==> config.mk <==
export PLATFORM = ihp-sg13g2
export DESIGN_NAME = stopwatch_core
export DESIGN_NICKNAME = d
export VERILOG_FILES = /design/src/rtl/stopwatch_core_pkg.sv /design/src/rtl/stopwatch_core_bcd_mod60_digit.sv /design/src/rtl/stopwatch_core.sv
export SDC_FILE = /design/constraint.sdc
export NUM_CORES = 1
export LEC_CHECK = 0
export BUFFER_PORTS_ARGS = -buffer_cell sg13g2_buf_2
export CELL_PAD_IN_SITES_DETAIL_PLACEMENT = 1
export CELL_PAD_IN_SITES_GLOBAL_PLACEMENT = 1
export CORE_MARGIN = 25
export CORE_UTILIZATION = 43
export DETAILED_ROUTE_END_ITERATION = 7
export GPL_TIMING_DRIVEN = 1
export PLACE_DENSITY_LB_ADDON = 0.1
export SLEW_MARGIN = 10
export SYNTH_ARGS = -nofsm -noshare
export SYNTH_HDL_FRONTEND = slang
export SYNTH_SLANG_ARGS = --single-unit
==> constraint.sdc <==
create_clock -name clk -period 1.7 [get_ports clk]
set_input_delay 0.34 -clock clk [delete_from_list [all_inputs] [get_ports clk]]
set_output_delay 0.34 -clock clk [all_outputs]
set_load 0.02 [all_outputs]
==> src/rtl/stopwatch_core_pkg.sv <==
// Shared definitions for the stopwatch core: FSM states, BCD digit type,
// digit limits, time_bcd field offsets and the two-digit mod-60 BCD
// increment used by both the seconds/minutes counters and the alarm look-ahead.
package stopwatch_core_pkg;

  typedef enum logic [1:0] {
    ST_IDLE  = 2'd0,
    ST_RUN   = 2'd1,
    ST_PAUSE = 2'd2
  } state_t;

  typedef logic [3:0] bcd_digit_t;

  localparam bcd_digit_t SEC_TENS_MAX = 4'd5;
  localparam bcd_digit_t ONES_MAX     = 4'd9;
  localparam logic [7:0] MOD60_LAST   = {SEC_TENS_MAX, ONES_MAX};

  // LSB positions of each digit inside time_bcd
  localparam int S_ONES_LSB = 0;
  localparam int S_TENS_LSB = 4;
  localparam int M_ONES_LSB = 8;
  localparam int M_TENS_LSB = 12;
  localparam int H_ONES_LSB = 16;
  localparam int H_TENS_LSB = 20;

  // {tens,ones} + 1 with wrap 59 -> 00
  function automatic logic [7:0] bcd60_inc(input logic [7:0] v);
    bcd_digit_t t;
    bcd_digit_t o;
    t = v[7:4];
    o = v[3:0];
    if (o == ONES_MAX) begin
      o = 4'd0;
      t = (t == SEC_TENS_MAX) ? 4'd0 : t + 4'd1;
    end else begin
      o = o + 4'd1;
    end
    return {t, o};
  endfunction

endpackage

==> src/rtl/stopwatch_core_bcd_mod60_digit.sv <==
// Two-digit BCD counter 00..59 (seconds or minutes).
// Ports:
//   clk, rst_n : clock, asynchronous active-low reset
//   inc        : advance by one this cycle
//   clr        : synchronous zero, overrides inc
//   value      : {tens, ones}
//   carry      : combinational, high when inc would wrap 59 -> 00
module stopwatch_core_bcd_mod60_digit
  import stopwatch_core_pkg::*;
(
  input  logic       clk,
  input  logic       rst_n,
  input  logic       inc,
  input  logic       clr,
  output logic [7:0] value,
  output logic       carry
);

  assign carry = inc && (value == MOD60_LAST);

  always_ff @(posedge clk or negedge rst_n) begin
    if (!rst_n) begin
      value <= 8'h00;
    end else if (clr) begin
      value <= 8'h00;
    end else if (inc) begin
      value <= bcd60_inc(value);
    end
  end

endmodule

==> src/rtl/stopwatch_core.sv <==
// Stopwatch core: edge-detects the divider's slow tick and counts BCD
// HH:MM:SS under start/pause/clear control.
// Ports:
//   clk, rst_n            : system clock, asynchronous active-low reset
//   tick_in               : divided square wave, synchronous to clk
//   start, pause, clear   : one-cycle control pulses (clear > pause > start > tick)
//   time_bcd[23:0]        : {h_tens,h_ones,m_tens,m_ones,s_tens,s_ones}
//   running               : high while in RUN
//   day_wrap              : one-cycle pulse aligned with the HOUR_MAX:59:59 -> 00:00:00 wrap
//   alarm                 : alarm match pulse, constant 0 unless STOPWATCH_ALARM_EN
//   alarm_set, alarm_hm   : only with STOPWATCH_ALARM_EN; latch/arm HH:MM alarm
// Parameters: HOUR_MAX (1..23) last hour before wrap, TICK_RISE 1=rising/0=falling.
// Optional feature macro: STOPWATCH_ALARM_EN.
//
// state    | meaning
// ST_IDLE  | stopped at cleared time, waiting for start
// ST_RUN   | counting qualifying tick edges
// ST_PAUSE | frozen, time held, waiting for start
module stopwatch_core
  import stopwatch_core_pkg::*;
#(
  parameter int HOUR_MAX  = 23,
  parameter int TICK_RISE = 1
) (
  input  logic        clk,
  input  logic        rst_n,
  input  logic        tick_in,
  input  logic        start,
  input  logic        pause,
  input  logic        clear,
  output logic [23:0] time_bcd,
  output logic        running,
  output logic        day_wrap,
  output logic        alarm
`ifdef STOPWATCH_ALARM_EN
  ,
  input  logic        alarm_set,
  input  logic [15:0] alarm_hm
`endif
);

  localparam bcd_digit_t HMAX_TENS = 4'(HOUR_MAX / 10);
  localparam bcd_digit_t HMAX_ONES = 4'(HOUR_MAX % 10);

  state_t     state;
  logic       tick_q;
  logic       tick_pulse;
  logic       count_en;
  logic [7:0] sec_val;
  logic [7:0] min_val;
  logic       sec_carry;
  logic       min_carry;
  bcd_digit_t h_tens;
  bcd_digit_t h_ones;
  logic       hour_at_max;
  logic [7:0] hour_next;

  always_ff @(posedge clk or negedge rst_n) begin
    if (!rst_n) tick_q <= 1'b0;
    else        tick_q <= tick_in;
  end

  assign tick_pulse = (TICK_RISE != 0) ? (tick_in & ~tick_q) : (~tick_in & tick_q);

  // A tick coinciding with clear or pause is dropped.
  assign count_en = (state == ST_RUN) && tick_pulse && !clear && !pause;

  always_ff @(posedge clk or negedge rst_n) begin
    if (!rst_n) begin
      state   <= ST_IDLE;
      running <= 1'b0;
    end else if (clear) begin
      state   <= ST_IDLE;
      running <= 1'b0;
    end else if (pause && state == ST_RUN) begin
      state   <= ST_PAUSE;
      running <= 1'b0;
    end else if (start && state != ST_RUN) begin
      state   <= ST_RUN;
      running <= 1'b1;
    end
  end

  stopwatch_core_bcd_mod60_digit u_sec (
    .clk   (clk),
    .rst_n (rst_n),
    .inc   (count_en),
    .clr   (clear),
    .value (sec_val),
    .carry (sec_carry)
  );

  stopwatch_core_bcd_mod60_digit u_min (
    .clk   (clk),
    .rst_n (rst_n),
    .inc   (sec_carry),
    .clr   (clear),
    .value (min_val),
    .carry (min_carry)
  );

  // Hours are a decimal pair with a parameterised wrap point.
  assign hour_at_max = (h_tens == HMAX_TENS) && (h_ones == HMAX_ONES);

  always_comb begin
    hour_next = {h_tens, h_ones};
    if (hour_at_max)              hour_next = 8'h00;
    else if (h_ones == ONES_MAX)  hour_next = {h_tens + 4'd1, 4'd0};
    else                          hour_next = {h_tens, h_ones + 4'd1};
  end

  always_ff @(posedge clk or negedge rst_n) begin
    if (!rst_n) begin
      h_tens <= 4'd0;
      h_ones <= 4'd0;
    end else if (clear) begin
      h_tens <= 4'd0;
      h_ones <= 4'd0;
    end else if (min_carry) begin
      {h_tens, h_ones} <= hour_next;
    end
  end

  always_ff @(posedge clk or negedge rst_n) begin
    if (!rst_n) day_wrap <= 1'b0;
    else        day_wrap <= min_carry && hour_at_max;
  end

  always_comb begin
    time_bcd = '0;
    time_bcd[H_TENS_LSB +: 4] = h_tens;
    time_bcd[H_ONES_LSB +: 4] = h_ones;
    time_bcd[M_TENS_LSB +: 4] = min_val[7:4];
    time_bcd[M_ONES_LSB +: 4] = min_val[3:0];
    time_bcd[S_TENS_LSB +: 4] = sec_val[7:4];
    time_bcd[S_ONES_LSB +: 4] = sec_val[3:0];
  end

`ifdef STOPWATCH_ALARM_EN
  logic [15:0] alarm_reg;
  logic        alarm_armed;
  logic [7:0]  hour_after;
  logic [7:0]  min_after;

  // Look ahead to the value this count produces so the pulse lines up with it.
  // sec_carry already implies a count whose new seconds are 00.
  assign min_after  = bcd60_inc(min_val);
  assign hour_after = min_carry ? hour_next : {h_tens, h_ones};

  always_ff @(posedge clk or negedge rst_n) begin
    if (!rst_n) begin
      alarm_reg   <= 16'h0000;
      alarm_armed <= 1'b0;
      alarm       <= 1'b0;
    end else begin
      if (alarm_set) begin
        alarm_reg   <= alarm_hm;
        alarm_armed <= 1'b1;
      end
      alarm <= alarm_armed && sec_carry && ({hour_after, min_after} == alarm_reg);
    end
  end
`else
  assign alarm = 1'b0;
`endif

endmodule

Word-level counts from Yosys, hierarchy flattened
Index checks and enable logic that the tools add are counted.
- $add $sub $neg: 6
- $mul: 0
- div/mod/pow operators: 0
- $lt $le $gt $ge: 0
- eq/ne operators: 11
- shifts and indexed selects: 0
- mux-type cells: 22
- bitwise operators: 2
- reductions and logical operators: 21
- operators by type and width (kind ; count):
    $mux 8 ; 6
    $mux 4 ; 10
    $add 4x1->4 const B ; 6
    $eq 8x7->1 const B ; 2
    $eq 4x4->1 const B ; 3
    $reduce_bool 2->1 ; 5
    $logic_and 1x1->1 ; 9
    $eq 4x2->1 const B ; 2
    $eq 4x3->1 const B ; 2
    $mux 2 ; 3
    $reduce_and 2->1 ; 3
    $reduce_bool 3->1 ; 2
    $mux 1 ; 3
    $eq 2x1->1 const B ; 1
    $logic_not 1->1 ; 2
    $ne 2x1->1 const B ; 1
    $and 1x1->1 ; 1
    $not 1->1 ; 1
- register bits: 29
- bits in latches: 0
- bits in writable memories: 0
- memory bits (read-only): 0
- input bits: 6
- output and inout port bits: 27
- word-level logic and storage cells: 72
- memories kept: 0

Logic depth before layout (Yosys ltp)
Gate-level depths: netlist of run 1.
- depth after elaboration: 9
- depth in mapped cells: 6
- mapped depth without buffers: 5

By module
Synthesis of run 1 repeated with hierarchy kept, for this count alone.
- cell total of the unflattened synthesis: 155
- area total of the unflattened synthesis: 2592.8 um^2
- modules (own cells, without submodules) (module ; instances ; cells an instance ; area an instance (um^2) ; sequential area each (um^2)):
    stopwatch_core_bcd_mod60_digit ; 2 ; 45 ; 753.0 ; 391.9
    stopwatch_core ; 1 ; 65 ; 1086.8 ; 587.9

Least setup slack after synthesis of run 1
OpenSTA, ideal clock, no wires.
- path type: input port to flip-flop
- from: in clear
- to: reg u_sec.value[7]
- library setup time: 0.126 ns
- data arrival time: 1.158 ns
- required time: 1.574 ns
- setup slack: 0.415 ns
- stages on the path: 6
- path buffers: 1
- cell sequence: nand2b_1 -> nor4_2 -> buf_2 -> nand4_1 -> or3_1 -> a21oi_1
- word-level cells in the longest chain between the ends: 5
- elaborated cells on any way between the ends: 7
- those cells by class: mux: 1; reduce/logical: 6
- ends and longest elaborated chain (element ; line ; RTL):
    start, declared ; stopwatch_core.sv:30 ; input logic clear,
    $logic_not 1->1 ; stopwatch_core.sv:66 ; assign count_en = (state == ST_RUN) && tick_pulse && !clear && !pause;
    $logic_and 1x1->1 (2 in a row) ; stopwatch_core.sv:66 ;
    $reduce_bool 2->1 (no line) ; - ;
    $reduce_and 2->1 (no line) ; - ;
    end signal, assigned ; stopwatch_core_bcd_mod60_digit.sv:27 ; value <= bcd60_inc(value);
    end, declared ; stopwatch_core_bcd_mod60_digit.sv:15 ; output logic [7:0] value,
Parallel ways exist; a longest one is shown, timed or not.
A chain may end at the register's enable or synchronous reset.

Final worst setup path of run 1
Ends and elaborated chain as after synthesis.

==> out/metrics.yaml, run 1 <==
route:
  dr.max_layer_used: "Metal5"
  vias_per_cell: 6.43
  drt_wl_total_microns: 6290
  drt-initial-drc-count: 53
  wl_metal3_microns: 2660
  drtPass1Iterations: 4
  drc: 0
  vias: 1473
  drtAntennaViolNets: 0
  drt-metal2-wl_microns: 3560
  metal4_wirelength_microns: 51
  routedWlPerCell_microns: 27.4
global_routing:
  track_usage_pct: 5.01
  overflow: 0
  antenna_found_initial: 0
  grt_max_degree: 9
  grt_pass1_vias: 1537
  grt_first_pass_wirelength_microns: 9940
timing:
  hold_viol: 0
  fin_hold_ws_ns: 0.234
  fmax_ghz: 0.714
  relSlewSlack_pct: 86.4
  tightestPinTransition_ns: 0.342
  setup_tns_ns: 0
  finalClockSkew_ns: 0.00541
  slew_violations: 0
  post-route-period-util_pct: 82.3
  rsz0062_at_grt: "no"
  layout_min_cycle_time_ns: 1.40
  drv_fanout: 0
  setup_viol: 0
cts:
  clk_path_buf_depth: 2
  cts_tree: "built"
  htreeDepth: 2
  ctsResizeCount: 0
  cts-root-buf: "buf_4"
  cts_setup_buffers: 0
  hold_buffers: 0
  clkSlewWorstSetupHoldPaths_ns: 0.05
  clock_sinks: 28
  cts-buffers-inserted: 5
  clock_latency_ns: 0.20
floorplanning:
  rows: 21
  core_area_sq_um: 6400
  nWellTaps: 0
  initial_core_util_pct: 44.3
  design.portCount: 33
  fp.dieW_microns: 131
  die_height_microns: 131
  dieArea_sq_um: 17200
power:
  power.total_mw: 1.20
  seqPwrFrac_pct: 75.3
  p_clk_share_pct: 20.4
  ir_drop_mv: 3.15
  power.internal_mw: 1.02
  comb_power_share_pct: 4.3
  power.switching_mw: 0.176
  switching_share_pct: 14.7
  powerDensity_nw_per_um2: 369
  total_leakage_power_nw: 186
hold_path:
  hp-start: "tick_in"
  hp-class: "input port to flop"
critical_path:
  crit_path_cell_trace: "buf_2 -> nand2b_1 -> nor4_2 -> buf_2 -> nand4_1 -> or3_1 -> a21oi_1"
  r2r_start: "state[0]$_DFFE_PN0P_"
  arrival_ns: 1.47
  cp_top_family: "simple AND/OR/NAND/NOR gates"
  crit_type: "input port to flop"
  cp.required_ns: 1.77
  slowest_stage: "nor4_2"
  critPathLaunchType: "input port"
  worstSetupStartpoint: "clear"
  cpMostUsedCell: "buf_2"
  crit_buf_inv: 2
  crit_fanout: 8
  critPathMaxStageDelay_ns: 0.31
  endpoint_kind: "flop"
yosys:
  postSynthAreaPerCell_sq_um: 15.3
  yosys-top-cells-area: "dfrbpq_1 48%, o21ai_1 7.0%, nand2_1 5.9%"
  syn-cell-area_sq_um: 2830
  synth.top_cell.area_share_pct: 48.4
  yosysWarnings: 1
  syn_nets: 191
  ys_seq_elements: 28
  yosysSeqAreaShare_pct: 48.4
  synth_flop_cell: "dfrbpq_1"
  synth_cells: 185
  synth_cell_types: 28
  yosysTopAreaCell: "dfrbpq_1"
placement:
  port_buffers: 31
  dp_hpwl_microns: 4960
  gp_congestion: 0.495
  placed_area_sq_um: 3170
run:
  maxCapViolations: 0
finish:
  nFillCells: 470
  drive_gt1_share_pct: 17.9
  final_cell_area_sq_um: 3250
  antenna_cells: 0
  area_growth_pct: 14.5
  post-route-util_pct: 50.7
  multiInputGateArea_sq_um: 1370
  regArea_sq_um: 1370
  nets: 237
run_status:
  outcome: "completed"
cell usage after synthesis (5+ instances only):
cell type and instances:
or4_1 5, a21oi_1 11, nand4_1 8, o21ai_1 22
inv_1 10, nand3_1 8, nor2b_1 11, or3_1 5
nand2_1 23, nand2b_1 10, nor2_1 16, dfrbpq_1 28
cells in the final DEF, fill, tap and decap left out, drive strengths merged, types with 5 or more instances in the layout:
cell type	count
nor4	6
nor2b	11
nand3	8
or4	5
nand4	8
or3	5
a21oi	11
nand2b	10
o21ai	22
dfrbpq	28
nor2	17
inv	10
buf	48
nand2	23
per-stage QoR:
| stage | setup slack [ns] | instances |
|---|---|---|
| final | 0.300 | 229 |
| after global routing | 0.145 | 229 |
| after CTS | 0.296 | 229 |
| after detailed placement | 0.0927 | 224 |
| after global placement | 0.182 | 224 |
| after floorplan | 0.415 | 185 |
path summary, 6_finish.rpt:
path                       slack [ns]                         end  depth (start not counted)
max reg2reg                      0.31  u_sec.value[7]$_DFFE_PN0P_                          6
min in group asynchronous        0.37  u_min.value[3]$_DFFE_PN0P_                          1
max in group asynchronous        1.02          day_wrap$_DFF_PN0_                          2
min reg2reg                      0.35  u_sec.value[6]$_DFFE_PN0P_                          2
min                              0.23            tick_q$_DFF_PN0_                          1
max                              0.30  u_sec.value[7]$_DFFE_PN0P_                          7
kinds of logic (layout without fill, tap and decap cells):
group                  count (synthesis)  after routing  synth area share [%]
AND/OR/NAND/NOR                      103            103                  34.7
other                                  1              1                 0.256
flip-flops                            28             28                  48.4
AO/OA/AOI/OAI                         35             35                  11.5
buffers and inverters                 14             58                  3.01
multiplexers                           1              1                 0.640
XOR/XNOR                               3              3                  1.54
metal layers:
layer | vias up | track usage (%)
Metal2 | 689 | 13.3
Metal4 | 3 | 0
Metal1 | 759 | -
Metal3 | 22 | 7.41
Metal5 | - | 0
final cells by class:
type | count | area share [%]
repair buffers | 43 | 11.4
flip-flops and latches | 28 | 42.3
tie cells | 1 | 0.224
multi-input cells | 142 | 42.2
clock buffers | 5 | 2.24
inverters | 10 | 1.68
state kept, by name (all words and copies together), names as in the netlist:
signal / count
u_min.value: 8
u_sec.value: 8
h_ones: 4
h_tens: 4
state: 2
day_wrap: 1
tick_q: 1
power by group through the flow:
stage	logic (mW)	registers (mW)	clock network (mW)
floorplan	0.0198	0.917	0
global placement	0.0507	0.914	0
detailed placement	0.0519	0.915	0
CTS	0.0525	0.901	0.254
global route	0.0567	0.901	0.278
finish	0.0512	0.902	0.244
No activity file was read; power rests on OpenSTA's default activity.
==> run 2, diff against run 1 <==
- clock period: 1.7 -> 1.3 ns (I/O delays scaled with it)
==> run 2 against run 1 <==
Against the previous run: sequential power rose by 31%; critical path type is now flop to flop; setup slack got worse by 0.25 ns; critical path depth fell by 1; core utilization rose by 3.4 points; wire length rose by 7.8%; sequential share of layout area fell by 2.6 points; clock-buffer cell count did not move; final area rose by 6.7%.
==> out/metrics.yaml, run 2 (synthesis results as in run 1) <==
floorplanning:
  die_height_microns: 131
  design.portCount: 33
  dieArea_sq_um: 17200
  nWellTaps: 0
  fp.dieW_microns: 131
  core_area_sq_um: 6400
  initial_core_util_pct: 44.3
  rows: 21
power:
  total_leakage_power_nw: 169
  powerDensity_nw_per_um2: 456
  ir_drop_mv: 3.15
placement:
  port_buffers: 31
  placed_area_sq_um: 3280
  place_ws_ns: -0.0815
  dp_hpwl_microns: 5370
  gp_congestion: 0.495
global_routing:
  grt_max_degree: 9
  track_usage_pct: 5.42
  antenna_found_initial: 0
  overflow: 0
  grt_pass1_vias: 1647
  grt_first_pass_wirelength_microns: 10700
timing:
  hold_viol: 0
  drv_fanout: 0
  fmax_ghz: 0.799
  setup_viol: 0
  rsz0062_at_grt: "yes"
  finalClockSkew_ns: 0.00213
  relSlewSlack_pct: 90.0
  fin_hold_ws_ns: 0.159
  slew_violations: 0
  post-route-period-util_pct: 96.3
  setup_tns_ns: 0
  fin_ws_ns: 0.0478
  layout_min_cycle_time_ns: 1.25
  tightestPinTransition_ns: 0.252
route:
  drtPass1Iterations: 4
  routedWlPerCell_microns: 26.7
  drtAntennaViolNets: 0
  drt-metal2-wl_microns: 3900
  vias_per_cell: 6.31
  drt_wl_total_microns: 6780
  drc: 0
  metal4_wirelength_microns: 126
  wl_metal3_microns: 2750
  vias: 1604
  drt-initial-drc-count: 131
cts:
  cts_tree: "built"
  cts-buffers-inserted: 5
  clock_latency_ns: 0.20
  clk_path_buf_depth: 2
  clkSlewWorstSetupHoldPaths_ns: 0.05
  cts-root-buf: "buf_4"
  clock_sinks: 28
  hold_buffers: 0
  htreeDepth: 2
critical_path:
  crit_type: "flop to flop"
  endpoint_kind: "flop"
  crit_fanout: 5
  arrival_ns: 1.32
  cp.required_ns: 1.37
  critPathLaunchType: "flop"
  slowest_stage: "nor4_2"
  crit_path_cell_trace: "or2_1 -> nor4_2 -> nand4_1 -> buf_2 -> or4_1 -> o21ai_1"
  critPathMaxStageDelay_ns: 0.24
run:
  maxCapViolations: 0
finish:
  top_regs: "u_min.value (8), u_sec.value (8)"
  nFillCells: 472
  final_cell_mix: "38 x buf_2, 30 x buf_1, 27 x dfrbpq_1"
  drive_gt1_share_pct: 20.5
  nets: 262
  antenna_cells: 0
  final_common_cell: "buf_2"
  area_growth_pct: 22.2
  final_cell_area_sq_um: 3460
hold_path:
  hp-class: "input port to flop"
run_status:
  outcome: "completed"
-- run 2: changes by cell type in the layout (fill, tap and decap cells not counted), moves of 2 or more --
cell      change
buf_1        +19
buf_2         +6
a21oi_1       -2
a21oi_2       +2
nand2b_1      -2
nand2b_2      +2
-- run 2: final cells by class --
| type | instances | area (sq um) | area share [%] |
|---|---|---|---|
| Multi-Input combinational cell | 142 | 1390 | 40.2 |
| Clock buffer | 5 | 72.6 | 2.10 |
| Inverter | 10 | 54.4 | 1.57 |
| Tie cell | 1 | 7.26 | 0.210 |
| Timing Repair Buffer | 68 | 562 | 16.2 |
| Sequential cell | 28 | 1370 | 39.7 |
-- run 2: path summary, 6_finish.rpt --
| check | from | end | slack [ns] | cells past startpoint |
|---|---|---|---|---|
| min in group asynchronous | rst_n | tick_q$_DFF_PN0_ | 0.27 | 1 |
| worst max-delay path | u_sec.value[5]$_DFFE_PN0P_ | h_tens[2]$_DFFE_PN0P_ | 0.05 | 6 |
| max in group asynchronous | rst_n | h_tens[3]$_DFFE_PN0P_ | 0.71 | 2 |
| worst max register to register | u_sec.value[5]$_DFFE_PN0P_ | h_tens[2]$_DFFE_PN0P_ | 0.05 | 6 |
| worst min register to register | h_ones[2]$_DFFE_PN0P_ | h_ones[2]$_DFFE_PN0P_ | 0.36 | 2 |
| worst min-delay path | tick_in | tick_q$_DFF_PN0_ | 0.16 | 1 |
-- run 2: per-layer routing --
| metal | track usage [%] | vias up | part of all wire (%) |
|---|---|---|---|
| Metal1 | - | 813 | - |
| Metal2 | 14.7 | 759 | 58 |
| Metal3 | 7.79 | 32 | 41 |
| Metal4 | 0.0264 | 0 | 1.9 |
| Metal5 | 0 | - | 0 |
-- run 2: stage by stage --
step	util [%]	total power, mW	std cells
after floorplan	-	1.23	185
after global placement	51.3	1.27	239
after detailed placement	51.3	1.27	239
after CTS	52.6	1.58	245
after global routing	54.1	1.63	254
final	54.1	1.58	254
-- run 2: worst max-delay path: cells and delay by family, from the launching register on --
family          cells  cell delay, ns
flops               1            0.18
simple gates        4            0.78
compound gates      1            0.04
buf+inv             1            0.13
-- run 2: report_power, final --
group,internal [mW],total (mW),switching [mW]
Clock,0.143,0.324,0.181
Sequential,1.17,1.18,0.00469
Combinational,0.0263,0.0793,0.0529
Total,1.34,1.58,0.239
-- run 2: what timing repair did --
item / in CTS / in global routing
pin swaps: 0 / 5
resized for setup: 0 / 8
endpoints found under the setup margin: 1 / 19
setup buffers: 1 / 9
==> run 3, diff against run 2 <==
- CORE_UTILIZATION: 43 -> 39
- clock period: 1.3 -> 1 ns (I/O delays scaled with it)
==> run 3 against run 2 <==
Against the previous run: the flow now finishes with violations (setup timing); sequential share of layout area down 4.3 points; total power up 35%; clock-buffer cell count up 3; register-to-register slack worse by 0.24 ns; clock power up 47%; critical path type unchanged; largest power group unchanged; highest routed layer unchanged.
==> out/metrics.yaml, run 3 (synthesis results as in run 1) <==
route:
  drt_wl_total_microns: 7730
  routedWlPerCell_microns: 26.5
  drtAntennaViolNets: 0
  vias: 1723
  drt-initial-drc-count: 95
  drtPass1Iterations: 4
  drc: 0
  vias_per_cell: 5.90
global_routing:
  use_metal2_pct: 16.0
  grt_max_degree: 9
  grt_first_pass_wirelength_microns: 11800
  track_usage_pct: 5.79
  antenna_found_initial: 0
  grt_most_used_layer: "Metal2"
  overflow: 0
  grt_pass1_vias: 1846
  grtUsagemetal4_pct: 0.0771
  grt_util_metal3_pct: 8.06
timing:
  setup_viol: 20
  post-route-period-util_pct: 119
  rsz0062_at_grt: "yes"
  finalClockSkew_ns: 0.00384
  layout_min_cycle_time_ns: 1.19
  fin_ws_ns: -0.189
  tightestPinTransition_ns: 0.204
  setup_tns_ns: -2.69
  hold_viol: 0
  slew_violations: 0
  drv_fanout: 0
  relSlewSlack_pct: 91.9
  fmax_ghz: 0.841
run:
  maxCapViolations: 0
floorplanning:
  initial_core_util_pct: 40.3
  core_area_sq_um: 7030
  design.portCount: 33
  die_height_microns: 135
  dieArea_sq_um: 18300
  nWellTaps: 0
  fp.dieW_microns: 135
  rows: 22
finish:
  final_cell_mix: "53 x buf_1, 44 x buf_2, 22 x o21ai_1"
  area_growth_pct: 38.9
  nets: 297
  final_common_cell: "buf_1"
  antenna_cells: 0
  top_regs: "u_min.value (8), u_sec.value (8)"
  drive_gt1_share_pct: 31.2
  post-route-util_pct: 56.0
  finalNonFillerCells: 292
run_status:
  violations: "setup timing"
  outcome: "complete, but fails checks"
cts:
  hold_buffers: 0
  clock_sinks: 28
  clk_path_buf_depth: 2
  htreeDepth: 2
  cts_tree: "built"
  cts-root-buf: "buf_4"
  clock_latency_ns: 0.20
  clkSlewWorstSetupHoldPaths_ns: 0.05
  cts-buffers-inserted: 5
hold_path:
  hp-class: "input port to flop"
  hp-start: "tick_in"
  holdPathEnd: "tick_q$_DFF_PN0_"
  hold-path-cell-count: 2
placement:
  port_buffers: 31
  dp_hpwl_microns: 5950
  placedCellCount: 273
  gp_congestion: 0.489
critical_path:
  cp.required_ns: 1.09
  endpoint_kind: "flop"
  crit_fanout: 3
  reg2reg_depth: 7
  r2r_start: "u_sec.value[7]$_DFFE_PN0P_"
  reg2reg_to: "u_min.value[6]$_DFFE_PN0P_"
  arrival_ns: 1.27
  crit_type: "flop to flop"
  rrSetupSlack_ns: -0.19
  critPathLaunchType: "flop"
power:
  powerDensity_nw_per_um2: 540
  ir_drop_mv: 5.76
  total_leakage_power_nw: 182
-- run 3: changes by cell type in the layout (fill, tap and decap cells not counted), sizes merged --
cell / change
buf: +38
-- run 3: power breakdown --
group | internal (mW) | switching, mW
sequential | 1.53 | 0.00532
clock | 0.219 | 0.258
combinational | 0.0426 | 0.0755
-- run 3: worst max-delay path by stage --
stage | startpoint | to | slack (ns) | cells after the start
finish | u_sec.value[7]$_DFFE_PN0P_ | u_min.value[6]$_DFFE_PN0P_ | -0.19 | 7
floorplan | u_sec.value[5]$_DFFE_PN0P_ | h_tens[1]$_DFFE_PN0P_ | -0.16 | 5
global route | u_sec.value[7]$_DFFE_PN0P_ | u_min.value[6]$_DFFE_PN0P_ | -0.26 | 7
global placement | clear | u_sec.value[7]$_DFFE_PN0P_ | -0.22 | 8
CTS | state[0]$_DFFE_PN0P_ | u_min.value[7]$_DFFE_PN0P_ | -0.17 | 7
detailed placement | clear | h_tens[2]$_DFFE_PN0P_ | -0.30 | 8
-- run 3: metrics by stage --
stage          setup WS (ns)  hold WS, ns  cell area [sq um]  power, mW
6_report              -0.189        0.152               3940       2.13
5_1_grt               -0.258        0.138               3940       2.19
4_1_cts               -0.167        0.141               3840       2.13
3_5_place_dp          -0.302        0.350               3600       1.67
3_3_place_gp          -0.216        0.331               3600       1.66
2_1_floorplan         -0.160        0.232               2860       1.60
-- run 3: area by class of cell --
class | count | area, sq um
Clock buffer | 8 | 94.3
Fill cell | 506 | 3090
Inverter | 10 | 54.4
Multi-Input combinational cell | 142 | 1450
Sequential cell | 28 | 1390
Tie cell | 1 | 7.26
Timing Repair Buffer | 103 | 938
-- run 3: worst max-delay path: stages, from the launching register on --
cell and delay [ns]:
dfrbpq_2 0.19, or2_2 0.16, nor4_2 0.17, buf_2 0.14, nand4_1 0.12, buf_2 0.12
o21ai_1 0.10, a21oi_1 0.07
-- run 3: repair_timing --
item                                   CTS  global route
resized for setup                       14            16
endpoints found under the hold margin    0             0
setup buffers                           10             4
setup endpoints to repair               24            25
pin swaps                               12            24
-- run 3: per-layer routing --
layer   part of all wire, %  up-vias  wire [microns]
Metal3                   39       35            2980
Metal1                    -      889               -
Metal4                  2.4        0             182
Metal5                    0        -               0
Metal2                   59      799            4560
